This design was run with modified .lib files in place of the original ASAP7 PDK's. Gate delays, capacitances and power were changed (see the excerpt below), so these are not the results of the original ASAP7. The PDK's .lef, .gds and wire RC files are unchanged.

$ cat src/rtl/ikaopm_acc_mc.sv
// ikaopm_acc_mc: per-channel frame accumulator with saturated parallel output
// and a linear / 10.3 floating-point serial stream for external DACs.
module ikaopm_acc_mc #(
  parameter int CH_NUM = 2,
  parameter int IN_W   = 14,
  parameter int ACC_W  = 18,
  parameter int OUT_W  = 16
) (
  input  logic                    i_EMUCLK,
  input  logic                    i_MRST,
  input  logic                    i_CEN_n,
  input  logic                    i_FRAME_SYNC,
  input  logic                    i_SAMPLE_VALID,
  input  logic [IN_W-1:0]         i_SAMPLE,
  input  logic [CH_NUM-1:0]       i_CH_EN,
  input  logic                    i_MODE,
  output logic [CH_NUM*OUT_W-1:0] o_PO,
  output logic                    o_PO_VALID,
  output logic                    o_SO,
  output logic                    o_SYNC,
  output logic                    o_BUSY,
  output logic                    o_OVERRUN
);
  localparam int CW = CH_NUM > 1 ? $clog2(CH_NUM) : 1;
  localparam int BW = $clog2(OUT_W);
  localparam int SW = ACC_W > OUT_W ? ACC_W : OUT_W;
  typedef enum logic {IDLE, SHIFT} state_t;
  state_t state_q, state_d;
  logic [ACC_W-1:0] acc_q [CH_NUM];
  logic [ACC_W-1:0] acc_d [CH_NUM];
  logic [CH_NUM*OUT_W-1:0] po_q, po_d;
  logic po_valid_q, po_valid_d, ovr_q, ovr_d, mode_q, mode_d;
  logic [CW-1:0] ch_q, ch_d;
  logic [BW-1:0] bit_q, bit_d;
  logic en, last_bit, last, run;
  logic [ACC_W-1:0] ext, fin;
  logic [SW-1:0] finx;
  logic [SW-OUT_W:0] hi;
  logic [OUT_W-1:0] po_ch;
  logic [15:0] v, fword;
  logic [2:0] k, e;
  assign en = ~i_CEN_n;
  always_comb begin : accum
    ext = ACC_W'($signed(i_SAMPLE));
    po_d = po_q;
    po_valid_d = en ? i_FRAME_SYNC : po_valid_q;
    fin = '0;
    finx = '0;
    hi = '0;
    for (int n = 0; n < CH_NUM; n++) begin
      fin = acc_q[n] + ((i_SAMPLE_VALID && i_CH_EN[n]) ? ext : '0);
      acc_d[n] = !en ? acc_q[n] : i_FRAME_SYNC ? '0 : fin;
      // bits above the output sign must all agree for the sum to fit
      finx = SW'($signed(fin));
      hi = finx[SW-1:OUT_W-1];
      if (en && i_FRAME_SYNC)
        po_d[n*OUT_W +: OUT_W] = (&hi || !(|hi)) ? finx[OUT_W-1:0]
                               : {finx[SW-1], {(OUT_W-1){~finx[SW-1]}}};
    end
  end
  always_comb begin : ser
    po_ch = po_q[ch_q*OUT_W +: OUT_W];
    v = po_ch[OUT_W-1 -: 16];
    k = '0;
    run = 1'b1;
    for (int i = 14; i >= 9; i--) begin
      run = run && (v[i] == v[15]);
      k = k + {2'b0, run};
    end
    e = 3'd7 - k;
    fword = {3'b0, e, 10'(v >> (e - 3'd1))};
    last_bit = bit_q == (mode_q ? BW'(15) : BW'(OUT_W - 1));
    last = state_q == SHIFT && last_bit && ch_q == CW'(CH_NUM - 1);
    state_d = state_q;
    ch_d = ch_q;
    bit_d = bit_q;
    mode_d = mode_q;
    ovr_d = en ? (i_FRAME_SYNC && state_q == SHIFT && !last) : ovr_q;
    if (en && po_valid_q) begin
      state_d = SHIFT;
      ch_d = '0;
      bit_d = '0;
      mode_d = i_MODE;
    end else if (en && state_q == SHIFT) begin
      state_d = (i_FRAME_SYNC || last) ? IDLE : SHIFT;
      bit_d = last_bit ? '0 : bit_q + 1'b1;
      ch_d = last_bit ? ch_q + 1'b1 : ch_q;
    end
    o_BUSY = state_q == SHIFT;
    o_SYNC = o_BUSY && bit_q == '0;
    o_SO = o_BUSY && (mode_q ? fword[bit_q[3:0]] : po_ch[bit_q]);
  end
  always_ff @(posedge i_EMUCLK or posedge i_MRST) begin
    if (i_MRST) begin
      acc_q <= '{default: '0};
      po_q <= '0;
      po_valid_q <= 1'b0;
      ovr_q <= 1'b0;
      mode_q <= 1'b0;
      state_q <= IDLE;
      ch_q <= '0;
      bit_q <= '0;
    end else begin
      acc_q <= acc_d;
      po_q <= po_d;
      po_valid_q <= po_valid_d;
      ovr_q <= ovr_d;
      mode_q <= mode_d;
      state_q <= state_d;
      ch_q <= ch_d;
      bit_q <= bit_d;
    end
  end
  assign o_PO = po_q;
  assign o_PO_VALID = po_valid_q;
  assign o_OVERRUN = ovr_q;
endmodule

$ cat config.mk
export PLATFORM = asap7
export DESIGN_NAME = ikaopm_acc_mc
export DESIGN_NICKNAME = d
export VERILOG_FILES = /design/src/rtl/ikaopm_acc_mc.sv
export SDC_FILE = /design/constraint.sdc
export NUM_CORES = 1
export LEC_CHECK = 0
export ABC_AREA = 1
export BUFFER_PORTS_ARGS = -buffer_cell BUFx2_ASAP7_75t_R
export CAP_MARGIN = 20
export CORE_ASPECT_RATIO = 1.5
export CORE_UTILIZATION = 55
export CORNER = TC
export CTS_CLUSTER_SIZE = 30
export DETAILED_ROUTE_END_ITERATION = 8
export GPL_ROUTABILITY_DRIVEN = 0
export HOLD_SLACK_MARGIN = 15.0
export MAX_ROUTING_LAYER = M5
export PLACE_DENSITY = 0.76
export SLEW_MARGIN = 20
export SYNTH_ARGS = -nofsm -noshare
export SYNTH_HDL_FRONTEND = slang
export SYNTH_SLANG_ARGS = --single-unit
export TC_NLDM_LIB_FILES = /design/modified/asap7sc7p5t_AO_RVT_TT_nldm_211120.lib /design/modified/asap7sc7p5t_INVBUF_RVT_TT_nldm_220122.lib /design/modified/asap7sc7p5t_OA_RVT_TT_nldm_211120.lib /design/modified/asap7sc7p5t_SIMPLE_RVT_TT_nldm_211120.lib /design/modified/asap7sc7p5t_SEQ_RVT_TT_nldm_220123.lib
$ cat constraint.sdc
# times in ps, capacitances in fF
create_clock -name i_EMUCLK -period 1030 [get_ports i_EMUCLK]
set_input_delay 103 -clock i_EMUCLK [delete_from_list [all_inputs] [get_ports i_EMUCLK]]
set_output_delay 103 -clock i_EMUCLK [all_outputs]
set_load 1 [all_outputs]
$ cat asap7_excerpts/config.mk
# Some lines of asap7/config.mk
# The design's config.mk overrides what is set with ?=.
export DONT_USE_CELLS          = *x1p*_ASAP7* *xp*_ASAP7*
export DONT_USE_CELLS          += SDF* ICG*
export MIN_ROUTING_LAYER       ?= M2
export MIN_CLK_ROUTING_LAYER   ?= M4
export MAX_ROUTING_LAYER       ?= M7
$ cat asap7_excerpts/tech.lef
# Some lines of asap7/lef/asap7_tech_1x_201209.lef
LAYER M1
  TYPE ROUTING ;
  DIRECTION VERTICAL ;
  PITCH 0.036 ;
  WIDTH 0.018 ;
END M1
LAYER M2
  TYPE ROUTING ;
  DIRECTION HORIZONTAL ;
  WIDTH 0.018 ;
  PITCH 0.045 0.036 ;
END M2
LAYER M3
  TYPE ROUTING ;
  DIRECTION VERTICAL ;
  PITCH 0.036 ;
  WIDTH 0.018 ;
END M3
LAYER M4
  TYPE ROUTING ;
  DIRECTION HORIZONTAL ;
  PITCH 0.048 ;
  WIDTH 0.024 ;
END M4
LAYER M5
  TYPE ROUTING ;
  DIRECTION VERTICAL ;
  PITCH 0.048 ;
  WIDTH 0.024 ;
END M5
LAYER M6
  TYPE ROUTING ;
  DIRECTION HORIZONTAL ;
  PITCH 0.064 ;
  WIDTH 0.032 ;
END M6
LAYER M7
  TYPE ROUTING ;
  DIRECTION VERTICAL ;
  PITCH 0.064 ;
  WIDTH 0.032 ;
  TYPE ROUTING ;
  DIRECTION VERTICAL ;
END M7
# Some lines of asap7/lef/asap7sc7p5t_28_R_1x_220121a.lef
SITE asap7sc7p5t
  CLASS CORE ;
  SIZE 0.054 BY 0.270 ;
END asap7sc7p5t
$ cat asap7_excerpts/setRC.tcl
# Some lines of asap7/setRC.tcl
# Resistance in kohm and capacitance in fF, per um of wire. Final timing uses extracted values instead.
set_layer_rc -layer M2 -resistance 4.62311E-02 -capacitance 1.84542E-01
set_layer_rc -layer M3 -resistance 3.63251E-02 -capacitance 1.53955E-01
set_layer_rc -layer M4 -resistance 2.03083E-02 -capacitance 1.89434E-01
set_layer_rc -layer M5 -resistance 1.93005E-02 -capacitance 1.71593E-01
set_layer_rc -layer M6 -resistance 1.18619E-02 -capacitance 1.76146E-01
set_layer_rc -layer M7 -resistance 1.25311E-02 -capacitance 1.47030E-01
set_wire_rc -signal -resistance 3.23151E-02 -capacitance 1.73323E-01
set_wire_rc -clock -resistance 5.13971E-02 -capacitance 1.44549E-01
$ cat asap7_excerpts/modified/cells.lib
/* Modified .lib (not the original ASAP7 values) */
/* An excerpt, not the whole library; the values are the modified ones that the flow read. Cells:
   for some kinds of gate, the type with the most total area after synthesis of run 1. It also
   covers part of the worst setup path after synthesis of run 1. Delay tables are given for some
   arcs of that path, cut to the rows and columns near its slews and loads. Where several tables fit
   an arc's edges, the slowest sets its delay; tables that set no delay on this path are left out.
   The other tables are samples, cut to their first index points. All files have the units and
   conditions of the first. Everything else is left out. */
/* /design/modified/asap7sc7p5t_AO_RVT_TT_nldm_211120.lib (modified) */
library (asap7sc7p5t_AO_RVT_TT_nldm_211120) {
  delay_model : table_lookup;
  capacitive_load_unit (1,ff);
  leakage_power_unit : "1pW";
  time_unit : "1ps";
  voltage_unit : "1V";
  nom_voltage : 0.7;
  lu_table_template (delay_template_7x7_x1) {
    variable_1 : input_net_transition;
    variable_2 : total_output_net_capacitance;
  }
  cell (AOI21x1_ASAP7_75t_R) {
    area : 0.11664;
    leakage_power () {
      value : 161.238;
    }
    pin (Y) {
      direction : output;
      function : "(!A1 * !B) + (!A2 * !B)";
      timing () {
        related_pin : "A1";
        timing_sense : negative_unate;
        timing_type : combinational;
        cell_fall (delay_template_7x7_x1) {
          index_1 ("20, 40");
          index_2 ("0.72, 1.44");
          values ( \
            "20.3057, 24.5459", \
            "26.2738, 31.9805" \
          );
        }
      }
    }
    pin (A1) {
      direction : input;
      capacitance : 1.31277;
    }
    pin (A2) {
      direction : input;
      capacitance : 1.13668;
    }
    pin (B) {
      direction : input;
      capacitance : 1.33856;
    }
  }
}
/* /design/modified/asap7sc7p5t_INVBUF_RVT_TT_nldm_220122.lib (modified) */
library (asap7sc7p5t_INVBUF_RVT_TT_nldm_211120) {
  lu_table_template (delay_template_7x7_x1) {
    variable_1 : input_net_transition;
    variable_2 : total_output_net_capacitance;
  }
  cell (BUFx2_ASAP7_75t_R) {
    area : 0.0729;
    leakage_power () {
      value : 121.419;
    }
    pin (Y) {
      direction : output;
      function : "A";
    }
    pin (A) {
      direction : input;
      capacitance : 0.582364;
    }
  }
  cell (BUFx6f_ASAP7_75t_R) {
    area : 0.1458;
    pin (Y) {
      direction : output;
      function : "A";
      timing () {
        related_pin : "A";
        timing_sense : positive_unate;
        timing_type : combinational;
        cell_fall (delay_template_7x7_x1) {
          index_1 ("10, 20");
          index_2 ("5.76, 11.52");
          values ( \
            "22.9266, 27.2591", \
            "27.0007, 31.3337" \
          );
        }
      }
    }
    pin (A) {
      direction : input;
      capacitance : 1.31113;
    }
  }
  cell (INVx1_ASAP7_75t_R) {
    area : 0.04374;
    leakage_power () {
      value : 41.9502;
    }
    pin (Y) {
      direction : output;
      function : "!A";
    }
    pin (A) {
      direction : input;
      capacitance : 0.607529;
    }
  }
  cell (INVx2_ASAP7_75t_R) {
    area : 0.05832;
    pin (Y) {
      direction : output;
      function : "!A";
      timing () {
        related_pin : "A";
        timing_sense : negative_unate;
        timing_type : combinational;
        cell_rise (delay_template_7x7_x1) {
          index_1 ("20, 40, 80");
          index_2 ("1.44, 2.88, 5.76");
          values ( \
            "21.8093, 29.1938, 40.9376", \
            "29.2917, 39.5645, 54.7881", \
            "39.4491, 53.6679, 75.0576" \
          );
        }
      }
    }
    pin (A) {
      direction : input;
      capacitance : 1.16895;
    }
  }
}
/* /design/modified/asap7sc7p5t_OA_RVT_TT_nldm_211120.lib (modified) */
library (asap7sc7p5t_OA_RVT_TT_nldm_211120) {
  lu_table_template (delay_template_7x7_x1) {
    variable_1 : input_net_transition;
    variable_2 : total_output_net_capacitance;
  }
  power_lut_template (power_template_7x7_x1) {
    variable_1 : input_transition_time;
    variable_2 : total_output_net_capacitance;
  }
  cell (OAI21x1_ASAP7_75t_R) {
    area : 0.11664;
    leakage_power () {
      value : 124.676;
    }
    pin (Y) {
      direction : output;
      function : "(!A1 * !A2) + (!B)";
      timing () {
        related_pin : "A1";
        timing_sense : negative_unate;
        timing_type : combinational;
        cell_rise (delay_template_7x7_x1) {
          index_1 ("10, 20, 40, 80");
          index_2 ("0.72, 1.44, 2.88, 5.76, 11.52");
          values ( \
            "16.588, 20.6178, 28.5859, 44.1983, 75.4748", \
            "20.9933, 25.2322, 33.228, 48.82, 79.959", \
            "27.2903, 32.8853, 42.4088, 58.3835, 89.242", \
            "35.898, 43.254, 55.9376, 76.2132, 108.409" \
          );
        }
      }
      internal_power () {
        related_pin : "B";
        when : "(!A1 * A2)";
        rise_power (power_template_7x7_x1) {
          index_1 ("5, 10");
          index_2 ("0.72, 1.44");
          values ( \
            "0.363817, 0.367725", \
            "0.35322, 0.360297" \
          );
        }
      }
    }
    pin (A1) {
      direction : input;
      capacitance : 1.10128;
    }
    pin (A2) {
      direction : input;
      capacitance : 0.942972;
    }
    pin (B) {
      direction : input;
      capacitance : 1.23818;
    }
  }
}
/* /design/modified/asap7sc7p5t_SIMPLE_RVT_TT_nldm_211120.lib (modified) */
library (asap7sc7p5t_SIMPLE_RVT_TT_nldm_211120) {
  lu_table_template (delay_template_7x7_x1) {
    variable_1 : input_net_transition;
    variable_2 : total_output_net_capacitance;
  }
  power_lut_template (power_template_7x7_x1) {
    variable_1 : input_transition_time;
    variable_2 : total_output_net_capacitance;
  }
  cell (AND2x2_ASAP7_75t_R) {
    area : 0.08748;
    leakage_power () {
      value : 145.292;
    }
    pin (Y) {
      direction : output;
      function : "(A * B)";
      timing () {
        related_pin : "B";
        timing_sense : positive_unate;
        timing_type : combinational;
        cell_rise (delay_template_7x7_x1) {
          index_1 ("20, 40");
          index_2 ("1.44, 2.88");
          values ( \
            "37.5806, 43.1635", \
            "45.5295, 51.249" \
          );
        }
      }
    }
    pin (A) {
      direction : input;
      capacitance : 0.550992;
    }
    pin (B) {
      direction : input;
      capacitance : 0.600007;
    }
  }
  cell (FAx1_ASAP7_75t_R) {
    area : 0.20412;
    leakage_power () {
      value : 188.848;
    }
    pin (CON) {
      direction : output;
      function : "(!A * !B) + (!A * !CI) + (!B * !CI)";
      timing () {
        related_pin : "A";
        timing_sense : negative_unate;
        timing_type : combinational;
        cell_rise (delay_template_7x7_x1) {
          index_1 ("5, 10");
          index_2 ("0.72, 1.44, 2.88");
          values ( \
            "20.9836, 27.1391, 39.3827", \
            "22.7315, 28.9457, 41.1744" \
          );
        }
      }
    }
    pin (SN) {
      direction : output;
      function : "(A * B * !CI) + (A * !B * CI) + (!A * B * CI) + (!A * !B * !CI)";
    }
    pin (A) {
      direction : input;
      capacitance : 2.13754;
    }
    pin (B) {
      direction : input;
      capacitance : 2.33615;
    }
    pin (CI) {
      direction : input;
      capacitance : 1.74852;
    }
  }
  cell (NAND2x1_ASAP7_75t_R) {
    area : 0.08748;
    leakage_power () {
      value : 74.8131;
    }
    pin (Y) {
      direction : output;
      function : "(!A) + (!B)";
      timing () {
        related_pin : "A";
        timing_sense : negative_unate;
        timing_type : combinational;
        cell_rise (delay_template_7x7_x1) {
          index_1 ("5, 10, 20");
          index_2 ("0.72, 1.44, 2.88");
          values ( \
            "17.4335, 22.4134, 32.1263", \
            "20.3154, 25.4587, 35.1392", \
            "26.4612, 31.5076, 41.308" \
          );
        }
      }
    }
    pin (A) {
      direction : input;
      capacitance : 1.27734;
    }
    pin (B) {
      direction : input;
      capacitance : 1.27753;
    }
  }
  cell (NOR2x1_ASAP7_75t_R) {
    area : 0.08748;
    leakage_power () {
      value : 99.296;
    }
    pin (Y) {
      direction : output;
      function : "(!A * !B)";
      timing () {
        related_pin : "B";
        timing_sense : negative_unate;
        timing_type : combinational;
        cell_fall (delay_template_7x7_x1) {
          index_1 ("20, 40");
          index_2 ("0.72, 1.44");
          values ( \
            "17.1727, 21.8061", \
            "22.4591, 28.7744" \
          );
        }
      }
      internal_power () {
        related_pin : "B";
        rise_power (power_template_7x7_x1) {
          index_1 ("5, 10");
          index_2 ("0.72, 1.44");
          values ( \
            "0.344402, 0.351152", \
            "0.333483, 0.343869" \
          );
        }
      }
    }
    pin (A) {
      direction : input;
      capacitance : 1.0314;
    }
    pin (B) {
      direction : input;
      capacitance : 1.0477;
    }
  }
  cell (OR3x1_ASAP7_75t_R) {
    area : 0.08748;
    leakage_power () {
      value : 67.1748;
    }
    pin (Y) {
      direction : output;
      function : "(A) + (B) + (C)";
      timing () {
        related_pin : "A";
        timing_sense : positive_unate;
        timing_type : combinational;
        cell_rise (delay_template_7x7_x1) {
          index_1 ("5, 10, 20");
          index_2 ("0.72, 1.44");
          values ( \
            "15.5665, 19.147", \
            "17.5271, 21.1008", \
            "20.8908, 24.4732" \
          );
        }
      }
    }
    pin (A) {
      direction : input;
      capacitance : 0.692066;
    }
    pin (B) {
      direction : input;
      capacitance : 0.647083;
    }
    pin (C) {
      direction : input;
      capacitance : 0.647417;
    }
  }
  cell (TIEHIx1_ASAP7_75t_R) {
    area : 0.04374;
    leakage_power () {
      value : 0.745308;
    }
    pin (H) {
      direction : output;
      function : "1";
    }
  }
  cell (XOR2x2_ASAP7_75t_R) {
    area : 0.16038;
    leakage_power () {
      value : 244.081;
    }
    pin (Y) {
      direction : output;
      function : "(A * !B) + (!A * B)";
      timing () {
        related_pin : "B";
        timing_sense : negative_unate;
        timing_type : combinational;
        when : "A";
        cell_fall (delay_template_7x7_x1) {
          index_1 ("40, 80, 160, 320");
          index_2 ("1.44, 2.88");
          values ( \
            "46.194, 50.3512", \
            "52.5156, 56.7134", \
            "60.6053, 64.8087", \
            "69.917, 74.199" \
          );
        }
      }
    }
    pin (A) {
      direction : input;
      capacitance : 1.01292;
    }
    pin (B) {
      direction : input;
      capacitance : 1.06923;
    }
  }
}
/* /design/modified/asap7sc7p5t_SEQ_RVT_TT_nldm_220123.lib (modified) */
library (asap7sc7p5t_SEQ_RVT_TT_nldm_220123) {
  lu_table_template (delay_template_7x7) {
    variable_1 : input_net_transition;
    variable_2 : total_output_net_capacitance;
  }
  power_lut_template (passive_power_template_7x1) {
    variable_1 : input_transition_time;
  }
  cell (DFFASRHQNx1_ASAP7_75t_R) {
    area : 0.37908;
    leakage_power () {
      value : 256.814;
    }
    pin (QN) {
      direction : output;
      function : "IQN";
      timing () {
        related_pin : "CLK";
        timing_sense : non_unate;
        timing_type : rising_edge;
        cell_rise (delay_template_7x7) {
          index_1 ("5, 10");
          index_2 ("0.72, 1.44");
          values ( \
            "63.5946, 70.026", \
            "65.7333, 72.1625" \
          );
        }
      }
    }
    pin (CLK) {
      direction : input;
      capacitance : 0.462899;
      internal_power () {
        when : "(!D * !RESETN * !SETN * !QN)";
        rise_power (passive_power_template_7x1) {
          index_1 ("5, 10, 20");
          values ( \
            "0.259004, 0.256185, 0.251451" \
          );
        }
      }
    }
    pin (D) {
      direction : input;
      capacitance : 0.561679;
    }
    pin (RESETN) {
      direction : input;
      capacitance : 0.73979;
    }
    pin (SETN) {
      direction : input;
      capacitance : 1.07945;
    }
    ff (IQN,IQNN) {
      clear : "!SETN";
      clocked_on : "CLK";
      next_state : "!D";
      preset : "!RESETN";
    }
  }
}
The following results are with the modified .lib, not the original.
Yosys cells after proc, flatten, opt, wreduce, memory -nomap -nowiden
Cells that the tools add are included.
{"block": "totals", "reg_bits": 77, "in_bits": 22, "output_inout_bits": 37, "elab_cells": 83}
{"block": "classes", "add_sub_neg": 11, "n_lt_le_gt_ge": 1, "eq_ne": 7, "shift": 2, "muxes": 20, "bitwise_logic": 3, "n_reduce_logical": 30}
{"operator": "18-bit 2-to-1 mux", "n": 4}
{"operator": "18-bit adder", "n": 2}
{"operator": "16-bit 2-to-1 mux", "n": 2}
{"operator": "32-bit by 6-bit variable part select with 16-bit output", "n": 1}
{"operator": "1-bit logical AND", "n": 16}
{"operator": "16-bit by 3-bit right shift with 10-bit output", "n": 1}
{"operator": "4-bit 2-to-1 mux", "n": 3}
{"operator": "3-bit by 1-bit adder with 3-bit output", "n": 3}
{"operator": "1-bit 2-to-1 mux", "n": 9}
{"operator": "1-bit binary-select mux with 4-bit select", "n": 2}
{"operator": "1-bit equality test", "n": 6}
{"operator": "3-bit AND reduction", "n": 2}
{"operator": "3-bit OR reduction", "n": 2}
{"operator": "4-bit by 5-bit less-than comparator with 1-bit output (second input constant)", "n": 1}
{"operator": "4-bit by 1-bit adder with 4-bit output (second input constant)", "n": 1}
{"operator": "4-bit equality test (second input constant)", "n": 1}
{"operator": "4-bit zero test", "n": 1}
{"operator": "2-bit nonzero test", "n": 2}
{"operator": "2-bit by 1-bit adder with 3-bit output", "n": 1}
{"operator": "1-bit zero test", "n": 3}
{"operator": "1-bit logical OR", "n": 3}
{"operator": "1-bit inverter", "n": 3}
{"operator": "3-bit by 1-bit subtractor with 3-bit output (second input constant)", "n": 1}
{"operator": "3-bit subtractor (first input constant)", "n": 1}
{"operator": "other kinds (3)", "n": 3}

Logic depth before layout (Yosys ltp)
Gate-level depths: netlist of run 1.
{"block": "depth", "word_depth": 15, "ltp_mapped": 20, "depth_no_buf": 17}

Least setup slack after synthesis of run 1
OpenSTA, ideal clock, no wires.
{"block": "synth_path", "kind": "register to output", "from": "register ch_q", "to": "output port o_SO", "arrival_time_ps": 684.4, "t_required_ps": 927.0, "slack_ps": 242.6, "stages_incl_launch_ff": 19, "n_path_buf": 3, "path_cell_list": "DFFASRHQNx1 > BUFx6f > INVx4 > BUFx6f > OAI21x1 > XOR2x2 > INVx2 > OAI21x1 > AOI21x1 > BUFx6f > NOR2x1 > OAI21x1 > INVx2 > OAI21x1 > AOI21x1 > OAI21x1 > AOI21x1 > OAI21x1 > AND2x2"}
{"block": "synth_between", "elab_chain_cells": 15, "elab_cells_between_ends": 26, "cone_classes": "add/sub (7); eq/ne (6); shift (2); mux (5); reduce/logical (6)"}
{"item": "start, declared", "line": "33", "text": "logic [CW-1:0] ch_q, ch_d;"}
{"item": "start signal, assigned", "line": "110", "text": "ch_q <= ch_d;"}
{"item": "32-bit by 6-bit variable part select with 16-bit output (*)", "line": "62", "text": "po_ch = po_q[ch_q*OUT_W +: OUT_W];"}
{"item": "1-bit equality test", "line": "67", "text": "run = run && (v[i] == v[15]);"}
{"item": "1-bit logical AND", "line": "67"}
{"item": "1-bit by 1-bit adder with 2-bit output / 1-bit logical AND (equally long branches)", "line": "68, 67"}
{"item": "2-bit by 1-bit adder with 3-bit output / 1-bit logical AND (equally long branches)", "line": "68, 67"}
{"item": "3-bit by 1-bit adder with 3-bit output / 1-bit logical AND (equally long branches) (2 in series)", "line": "68, 67"}
{"item": "3-bit by 1-bit adder with 3-bit output", "line": "68", "text": "k = k + {2'b0, run};"}
{"item": "3-bit subtractor", "line": "70", "text": "e = 3'd7 - k;"}
{"item": "3-bit by 1-bit subtractor with 3-bit output", "line": "71", "text": "fword = {3'b0, e, 10'(v >> (e - 3'd1))};"}
{"item": "16-bit by 3-bit right shift with 10-bit output", "line": "71"}
{"item": "1-bit binary-select mux with 4-bit select", "line": "91", "text": "o_SO = o_BUSY && (mode_q ? fword[bit_q[3:0]] : po_ch[bit_q]);"}
{"item": "1-bit 2-to-1 mux (implied by the code)", "line": "91"}
{"item": "1-bit 2-to-1 mux (*)", "line": "91"}
{"item": "1-bit logical AND (*)", "line": "91"}
{"item": "end, declared", "line": "19", "text": "output logic o_SO,"}
Mark *: on every way between the ends. The rest lies on a longest branch, timed or not. The select of a mux whose other input is x is not followed.

Worst setup path after layout of run 1
Ends and elaborated chain as after synthesis.

Cells and area after synthesis of run 1, for the excerpt's cell types
{"lib_cell": "DFFASRHQNx1", "n": 77, "total_area_um2": 29.189}
{"lib_cell": "OAI21x1", "n": 83, "total_area_um2": 9.681}
{"lib_cell": "NOR2x1", "n": 104, "total_area_um2": 9.098}
{"lib_cell": "AOI21x1", "n": 55, "total_area_um2": 6.415}
{"lib_cell": "INVx1", "n": 144, "total_area_um2": 6.299}
{"lib_cell": "XOR2x2", "n": 33, "total_area_um2": 5.293}
{"lib_cell": "NAND2x1", "n": 34, "total_area_um2": 2.974}
{"lib_cell": "OR3x1", "n": 34, "total_area_um2": 2.974}
{"lib_cell": "AND2x2", "n": 27, "total_area_um2": 2.362}
{"lib_cell": "BUFx2", "n": 20, "total_area_um2": 1.458}
{"lib_cell": "BUFx6f", "n": 7, "total_area_um2": 1.021}
{"lib_cell": "INVx2", "n": 12, "total_area_um2": 0.700}
{"lib_cell": "FAx1", "n": 2, "total_area_um2": 0.408}
{"lib_cell": "TIEHIx1", "n": 1, "total_area_um2": 0.044}
{"lib_cell": "types not in the excerpt (29)", "n": 252, "total_area_um2": 28.504}
{"lib_cell": "total", "n": 885, "total_area_um2": 106.419}

Worst setup path after synthesis of run 1, arc by arc
OpenSTA, ideal clock, no wires.
{"block": "synth_launch", "kind": "register to output", "launch_clock_arrival_ps": 0.0}
{"lib_cell": "DFFASRHQNx1", "arc": "CLK to QN", "edges": "rise to rise", "in_slew_ps": 0.0, "fanout": 1, "load_fF": 1.31, "arc_delay_ps": 66.7, "t_out_ps": 66.7}
{"lib_cell": "BUFx6f", "arc": "A to Y", "edges": "rise to rise", "in_slew_ps": 31.0, "fanout": 8, "load_fF": 7.68, "arc_delay_ps": 30.3, "t_out_ps": 97.0}
{"lib_cell": "INVx4", "arc": "A to Y", "edges": "rise to fall", "in_slew_ps": 18.5, "fanout": 2, "load_fF": 2.36, "arc_delay_ps": 17.2, "t_out_ps": 114.3}
{"lib_cell": "BUFx6f", "arc": "A to Y", "edges": "fall to fall", "in_slew_ps": 17.3, "fanout": 10, "load_fF": 9.43, "arc_delay_ps": 28.7, "t_out_ps": 142.9}
{"lib_cell": "OAI21x1", "arc": "A1 to Y", "edges": "fall to rise", "in_slew_ps": 17.8, "fanout": 8, "load_fF": 8.40, "arc_delay_ps": 62.1, "t_out_ps": 205.0}
{"lib_cell": "XOR2x2", "arc": "B to Y", "edges": "rise to fall", "in_slew_ps": 113.7, "fanout": 3, "load_fF": 2.69, "arc_delay_ps": 59.6, "t_out_ps": 264.6}
{"lib_cell": "INVx2", "arc": "A to Y", "edges": "fall to rise", "in_slew_ps": 24.6, "fanout": 2, "load_fF": 1.82, "arc_delay_ps": 25.6, "t_out_ps": 290.2}
{"lib_cell": "OAI21x1", "arc": "B to Y", "edges": "rise to fall", "in_slew_ps": 28.4, "fanout": 1, "load_fF": 1.14, "arc_delay_ps": 21.9, "t_out_ps": 312.1}
{"lib_cell": "AOI21x1", "arc": "A2 to Y", "edges": "fall to rise", "in_slew_ps": 24.6, "fanout": 8, "load_fF": 7.87, "arc_delay_ps": 71.6, "t_out_ps": 383.7}
{"lib_cell": "BUFx6f", "arc": "A to Y", "edges": "rise to rise", "in_slew_ps": 132.0, "fanout": 10, "load_fF": 10.32, "arc_delay_ps": 50.2, "t_out_ps": 433.9}
{"lib_cell": "NOR2x1", "arc": "B to Y", "edges": "rise to fall", "in_slew_ps": 25.9, "fanout": 1, "load_fF": 1.09, "arc_delay_ps": 21.3, "t_out_ps": 455.2}
{"lib_cell": "OAI21x1", "arc": "A1 to Y", "edges": "fall to rise", "in_slew_ps": 35.9, "fanout": 2, "load_fF": 2.31, "arc_delay_ps": 36.8, "t_out_ps": 492.1}
{"lib_cell": "INVx2", "arc": "A to Y", "edges": "rise to fall", "in_slew_ps": 45.8, "fanout": 1, "load_fF": 0.94, "arc_delay_ps": 22.6, "t_out_ps": 514.6}
{"lib_cell": "OAI21x1", "arc": "A2 to Y", "edges": "fall to rise", "in_slew_ps": 24.9, "fanout": 1, "load_fF": 1.30, "arc_delay_ps": 24.6, "t_out_ps": 539.3}
{"lib_cell": "AOI21x1", "arc": "A1 to Y", "edges": "rise to fall", "in_slew_ps": 35.5, "fanout": 1, "load_fF": 1.09, "arc_delay_ps": 27.7, "t_out_ps": 566.9}
{"lib_cell": "OAI21x1", "arc": "A1 to Y", "edges": "fall to rise", "in_slew_ps": 42.6, "fanout": 1, "load_fF": 1.14, "arc_delay_ps": 31.2, "t_out_ps": 598.1}
{"lib_cell": "AOI21x1", "arc": "A2 to Y", "edges": "rise to fall", "in_slew_ps": 35.9, "fanout": 1, "load_fF": 1.09, "arc_delay_ps": 24.3, "t_out_ps": 622.4}
{"lib_cell": "OAI21x1", "arc": "A1 to Y", "edges": "fall to rise", "in_slew_ps": 31.2, "fanout": 1, "load_fF": 0.60, "arc_delay_ps": 23.7, "t_out_ps": 646.0}
{"lib_cell": "AND2x2", "arc": "B to Y", "edges": "rise to rise", "in_slew_ps": 26.4, "fanout": 1, "load_fF": 1.00, "arc_delay_ps": 38.4, "t_out_ps": 684.4}
{"block": "synth_path_end", "arrival_time_ps": 684.4, "t_required_ps": 927.0, "slack_ps": 242.6}

The following results are with the modified .lib, not the original.
==> metrics, run 1 <==
outcome=completed; worst r2r dst=o_PO[9]$_DFFE_PP0P_; f_max=1010 MHz; Clock transition at path regs=31 ps; CTS tree=built; Slew Viols, Final=0; Seq. cell area=29.19 µm²; WS Path Type=register to primary output; cell family with most CP delay=simple AND/OR/NAND/NOR gates; Initial DRC Count=109; Buf+Inv Stages, Crit Path=5; Syn-to-layout area delta=10.45%; CP peak stage delay=98 ps; Ports=59; worst-path maximum fanout=16; Detailed Routing Iterations Pass 1=4; Crit path top cell by count=NOR2x1; FILL cells=1128; gr usage total=14.77%; post-place setup slack=97.92 ps; Fin Setup TNS=0 ps; synthesis-stage register bit count=77; core footprint=188.9 µm²; vias per cell=6.767; worst slew pin tran=226.7 ps; Worst R2R Setup Slack=261 ps; pin count of the biggest net entering global routing=54; n_diodes=0; Multi-input gate area=66.79 µm²; VDD IR max=3.246 mV; Worst Hold Path Cells=2; Buffers on Ports=58; hold_sp=i_MODE; sequential area share after synthesis=27.43%; reg2reg path depth=13; Netlist cell types=43; MaxCap Viol Count=0; CTS Buf Count=9; wire per inst=2.021 µm; vias=7714; Initial Util=56.33%; num rows=62; final hold violation count=0; post-DP HPWL=1.930 mm; Critical Path RT=927 ps; Finish-stage setup viols=0; synth warn=1; hold crit path type=input port to register; fraction of layout cells with a size suffix above 1=26.38%; Clk Latency, worst-skew pair=79 ps; Die Ht=19.04 µm; Static Leak=83.66 nW; Top FF cell, synth=DFFASRHQNx1; mapped cell area=106.4 µm²; top cell type's share of synthesized area=27.43%; Antenna Nets Post-Route=0; Critical Path Stages=19; Critical Path Sink=o_SO; Worst EP arrival=887 ps; clock buffer depth=2; startpoint types=register; average size of a mapped cell=0.1202 µm²; fin nets=1035; Final Skew=6.837 ps; Slowest-stage cell, CP=DFFASRHQNx1; Post-synth ARST share=100.0%; Synth area leaders=DFFASRHQNx1 27%, OAI21x1 9.1%, NOR2x1 8.5%; # H-tree levels=3; wire length of the first global-routing pass=3.650 mm; crit share post-route=96.10%; Die ar.=254.3 µm²; Critical Path Start=ch_q$_DFFE_PP0P_; unrepaired setup endpoints after global routing=false; Final WS setup=40.20 ps; # DRC=0; worst reg2reg path startpoint=acc_q[18]$_DFFE_PP0N_; Critical Path, Cell by Cell=INVx4 > NOR2x1 > NOR2x2 > NOR2x1 > NOR2x1 > BUFx3 > AOI21x1 > BUFx3 > INVx2 > OAI21x1 > NOR2x1 > OA21x2 > NOR2x1 > OAI21x1 > NOR2x1 > OAI21x1 > OAI21x1 > AND2x2 > BUFx2; Post-Syn Instances=885; GR Overflow Total=0; Clock Sinks=77; Die W=13.36 µm; Post-Route WL=2.304 mm; Pwr Density=3648 nW/µm²; worst hold margin=52.78 ps; CTS hold repair buffers=0; CP endpoint kind=primary output; vias in the first global route=7250; Tmin final=989.8 ps; Clock Root Buffer=BUFx4; slew margin rel.=29.16%; Synth area leader=DFFASRHQNx1
==> cells in the final DEF, fill, tap and decap left out, types with 7 or more instances in the layout <==
cell type,netlist,final
BUFx2,20,59
XOR2x2,33,33
OAI22x1,7,7
BUFx4,0,9
AO21x1,65,65
AO22x1,28,28
AND3x1,19,19
XNOR2x2,12,12
OR3x1,34,34
TIEHIx1,1,77
AOI21x1,55,55
OAI21x1,83,83
NOR2x2,7,7
BUFx3,3,12
NAND2x1,34,34
AND2x2,27,27
OA21x2,38,38
INVx1,144,142
DFFASRHQNx1,77,77
NAND2x2,18,18
NOR3x1,7,7
NOR2x1,104,104
INVx2,12,13
OR2x2,11,11
==> layout make-up <==
| cell class | instances | area share, % |
|---|---|---|
| Sequential cell | 77 | 24.83 |
| Timing Repair Buffer | 72 | 4.738 |
| Clock buffer | 10 | 0.8435 |
| Tap cell | 124 | 3.076 |
| Tie cell | 77 | 2.865 |
| Multi-Input combinational cell | 616 | 56.82 |
| Inverter | 158 | 6.165 |
| Clock inverter | 6 | 0.6574 |
==> cells in the mapped netlist (all sizes together) (2+ instances only) <==
cell and count:
INV 158, NOR2 111, OAI21 83, DFFASRHQN 77, AO21 69, AOI21 55, NAND2 52, OR3 40
OA21 38, BUF 33, XOR2 33, AND2 28, AO22 28, AND3 19, XNOR2 12, OR2 11
NOR3 7, OAI22 7, OA211 5, AO32 3, AND4 2, AND5 2, AOI221 2, AOI22 2
FA 2
==> metal layers <==
metal  global-route usage [%]  vias up  routed length (µm)
M1                          -     3067                   -
M2                      21.95     4288                 730
M3                      28.39      319                1400
M4                      1.206       40                 132
M5                      2.316        0                  40
M6                          -        0                   0
M7                          -        -                   0
==> stage by stage <==
step           instance area [µm²]  total power, mW  std cells  util, %
6_report                     117.5           0.4288       1140    62.22
5_1_grt                      117.5           0.4443       1140    62.22
4_1_cts                      117.2           0.4243       1137    62.02
3_5_place_dp                 115.4           0.3651       1121    61.08
3_3_place_gp                 115.4           0.3637       1121    61.08
2_1_floorplan                109.7           0.3276        961        -
==> how the worst min path moves through the flow <==
stage	slack [ps]	to
5_1_grt	48	mode_q$_DFFE_PP0P_
4_1_cts	51	mode_q$_DFFE_PP0P_
3_5_place_dp	75	acc_q[13]$_DFFE_PP0N_
6_report	53	mode_q$_DFFE_PP0P_
3_3_place_gp	75	acc_q[13]$_DFFE_PP0N_
2_1_floorplan	73	acc_q[34]$_DFFE_PP0N_
==> where the power goes <==
part | internal, mW | leakage (nW) | switching (mW)
combinational | 0.109 | 70.8 | 0.155
clock | 0.0253 | 1.57 | 0.0357
sequential | 0.0881 | 11.3 | 0.0159
==> registers in the layout (all words and copies together) (netlist names) <==
signal      flops
acc_q          36
o_PO           32
bit_q           4
ch_q            1
mode_q          1
o_BUSY          1
o_OVERRUN       1
o_PO_VALID      1
==> what timing repair did <==
action | 4_1_cts | 5_1_grt
gates resized for setup | 0 | 3
endpoints found under the setup margin | 0 | 1
setup buffers | 0 | 3
==> cell families after synthesis <==
| logic type | count (synthesis) | synth area share [%] |
|---|---|---|
| AO/OA/AOI/OAI | 295 | 30.95 |
| XOR/XNOR | 45 | 6.782 |
| adder cells (fa/ha/maj) | 3 | 0.5069 |
| buffers and inverters | 191 | 9.768 |
| flip-flops | 77 | 27.43 |
| other | 1 | 0.04110 |
| AND/OR/NAND/NOR | 273 | 24.52 |
Power figures use the tool's default switching activity.
==> run 2, diff against run 1 <==
--- a/config.mk
+++ b/config.mk
@@ -8,15 +8,17 @@
 export ABC_AREA = 1
 export BUFFER_PORTS_ARGS = -buffer_cell BUFx2_ASAP7_75t_R
 export CAP_MARGIN = 20
+export CELL_PAD_IN_SITES_DETAIL_PLACEMENT = 0
+export CELL_PAD_IN_SITES_GLOBAL_PLACEMENT = 2
 export CORE_ASPECT_RATIO = 1.5
-export CORE_UTILIZATION = 55
+export CORE_UTILIZATION = 40
 export CORNER = TC
 export CTS_CLUSTER_SIZE = 30
 export DETAILED_ROUTE_END_ITERATION = 8
 export GPL_ROUTABILITY_DRIVEN = 0
 export HOLD_SLACK_MARGIN = 15.0
 export MAX_ROUTING_LAYER = M5
-export PLACE_DENSITY = 0.76
+export PLACE_DENSITY_LB_ADDON = 0.1
 export SLEW_MARGIN = 20
 export SYNTH_ARGS = -nofsm -noshare
 export SYNTH_HDL_FRONTEND = slang
The following results are with the modified .lib, not the original.
==> metrics, run 2 (same netlist as run 1, synthesis figures left out) <==
cell total after placement=1144; gr usage total=13.99%; Ports=59; cell family with most CP delay=compound AO/OA/AOI/OAI gates; worst-path maximum fanout=34; Fin Setup TNS=0 ps; vias=7829; Non-Filler Instances=1165; Clock Sinks=77; post-place setup slack=89.52 ps; clock buffer depth=2; final hold violation count=0; most common cell after layout, fill and taps aside=INVx1; wire per inst=2.463 µm; Initial Util=40.64%; Final WS setup=47.56 ps; GR Overflow Total=0; Critical Path Start=ch_q$_DFFE_PP0P_; Clk Latency, worst-skew pair=81 ps; wire length of the first global-routing pass=4.303 mm; vias in the first global route=7488; Die Ht=21.98 µm; fraction of layout cells with a size suffix above 1=26.59%; MaxCap Viol Count=0; reg2reg path depth=13; Critical Path RT=927 ps; Static Leak=84.87 nW; Finish-stage setup viols=0; n_diodes=0; worst r2r dst=o_PO[6]$_DFFE_PP0P_; Slowest-stage cell, CP=OA31x2; vias per cell=6.720; Buf+Inv Stages, Crit Path=4; WS Path Type=register to primary output; Critical Path, Cell by Cell=BUFx6f > OR2x2 > OAI21x1 > OAI21x1 > OAI21x1 > NOR2x1 > OA31x2 > INVx6 > BUFx6f > OA21x2 > OA21x2 > OAI21x1 > OAI21x1 > NOR2x1 > OAI21x1 > OAI21x1 > AND2x2 > BUFx2; worst hold margin=45.90 ps; total power=439.6 µW; Final Skew=5.754 ps; f_max=1018 MHz; Clock transition at path regs=30 ps; hold crit path type=input port to async pin; Crit path top cell by count=OAI21x1; Slew Viols, Final=0; Syn-to-layout area delta=11.67%; worst slew pin tran=225.4 ps; Initial DRC Count=149; Die ar.=336.6 µm²; Clock Root Buffer=BUFx4; core footprint=261.8 µm²; Most flops, register=acc_q; Largest register FFs=36; VDD IR max=0.9159 mV; slew margin rel.=29.55%; Buffers on Ports=58; Worst EP arrival=879 ps; Tmin final=982.4 ps; pin count of the biggest net entering global routing=57; fin nets=1039; post-DP HPWL=2.335 mm; outcome=completed; CP peak stage delay=98 ps; CTS tree=built; Critical Path Sink=o_SO; Antenna Nets Post-Route=0; Die W=15.32 µm; # DRC=0; # H-tree levels=3; Post-Route WL=2.869 mm; crit share post-route=95.38%; commonest cells after routing, fill and taps aside=143 x INVx1, 104 x NOR2x1, 83 x OAI21x1, 77 x DFFASRHQNx1, 77 x TIEHIx1; worst reg2reg path startpoint=acc_q[18]$_DFFE_PP0N_; Pwr Density=3699 nW/µm²; Detailed Routing Iterations Pass 1=4; unrepaired setup endpoints after global routing=false; num rows=73; Critical Path Stages=18; startpoint types=register; Worst R2R Setup Slack=254 ps; CP endpoint kind=primary output; CTS Buf Count=9
-- run 2: cell count changes in the layout (fill, tap and decap cells not counted), sizes merged --
cell | previous run | this run
CKINVDC | 1 | 0
BUF | 82 | 86
-- run 2: worst min-delay path by stage --
stage	to	slack [ps]	startpoint	depth (start not counted)
2_1_floorplan	acc_q[34]$_DFFE_PP0N_	73	acc_q[34]$_DFFE_PP0N_	1
3_3_place_gp	acc_q[13]$_DFFE_PP0N_	76	acc_q[13]$_DFFE_PP0N_	1
3_5_place_dp	acc_q[34]$_DFFE_PP0N_	74	acc_q[34]$_DFFE_PP0N_	1
4_1_cts	o_PO[18]$_DFFE_PP0P_	43	i_MRST	2
5_1_grt	o_PO[29]$_DFFE_PP0P_	39	i_MRST	2
6_report	o_PO[29]$_DFFE_PP0P_	46	i_MRST	2
-- run 2: power by group --
group	internal [mW]	leakage [nW]	total, mW	switching, mW
Sequential	0.0881	11.3	0.105	0.0165
Clock	0.0280	1.63	0.0627	0.0347
Combinational	0.111	71.9	0.272	0.161
Total	0.227	84.9	0.440	0.212
-- run 2: timing repair --
item                       4_1_cts  5_1_grt
hold buffers                     0        0
pin swaps                        0        1
gates resized for setup          1        3
setup endpoints to repair        1        1
cloned                           0        0
setup buffers                    0        4
-- run 2: cell type report --
class | instances | area [µm²]
sequential | 77 | 29.19
clock inverter | 5 | 0.4228
tie | 77 | 3.368
inverter | 158 | 7.232
fill | 1534 | 143.0
tap | 146 | 4.257
multi-input combinational | 616 | 66.81
clock buffer | 10 | 1.123
timing repair buffer | 76 | 6.444
-- run 2: worst reg2reg max path, delay by kind of cell, from the launching register on --
kind / cells / stage delay, ps
AOI/OAI and AO/OA: 5 / 203
xor gates and xnor gates: 1 / 67
adders and majority gates: 1 / 53
buffers and inverters: 2 / 87
DFF: 1 / 74
and+or+nand+nor: 4 / 267
-- run 2: routing by layer --
metal  wire length [µm]  global-route usage [%]  share of wire [%]
M3                 1682                   25.98                 59
M7                    0                       -                  0
M6                    0                       -                  0
M2                  970                   20.02                 34
M5                  100                   3.211                3.5
M4                  116                   2.109                4.0
-- run 2: stage by stage --
stage / area (µm²) / util (%)
after floorplan: 109.7 / -
after global placement: 116.1 / 44.35
after detailed placement: 116.1 / 44.35
after CTS: 117.7 / 44.95
after global routing: 118.8 / 45.39
final: 118.8 / 45.39
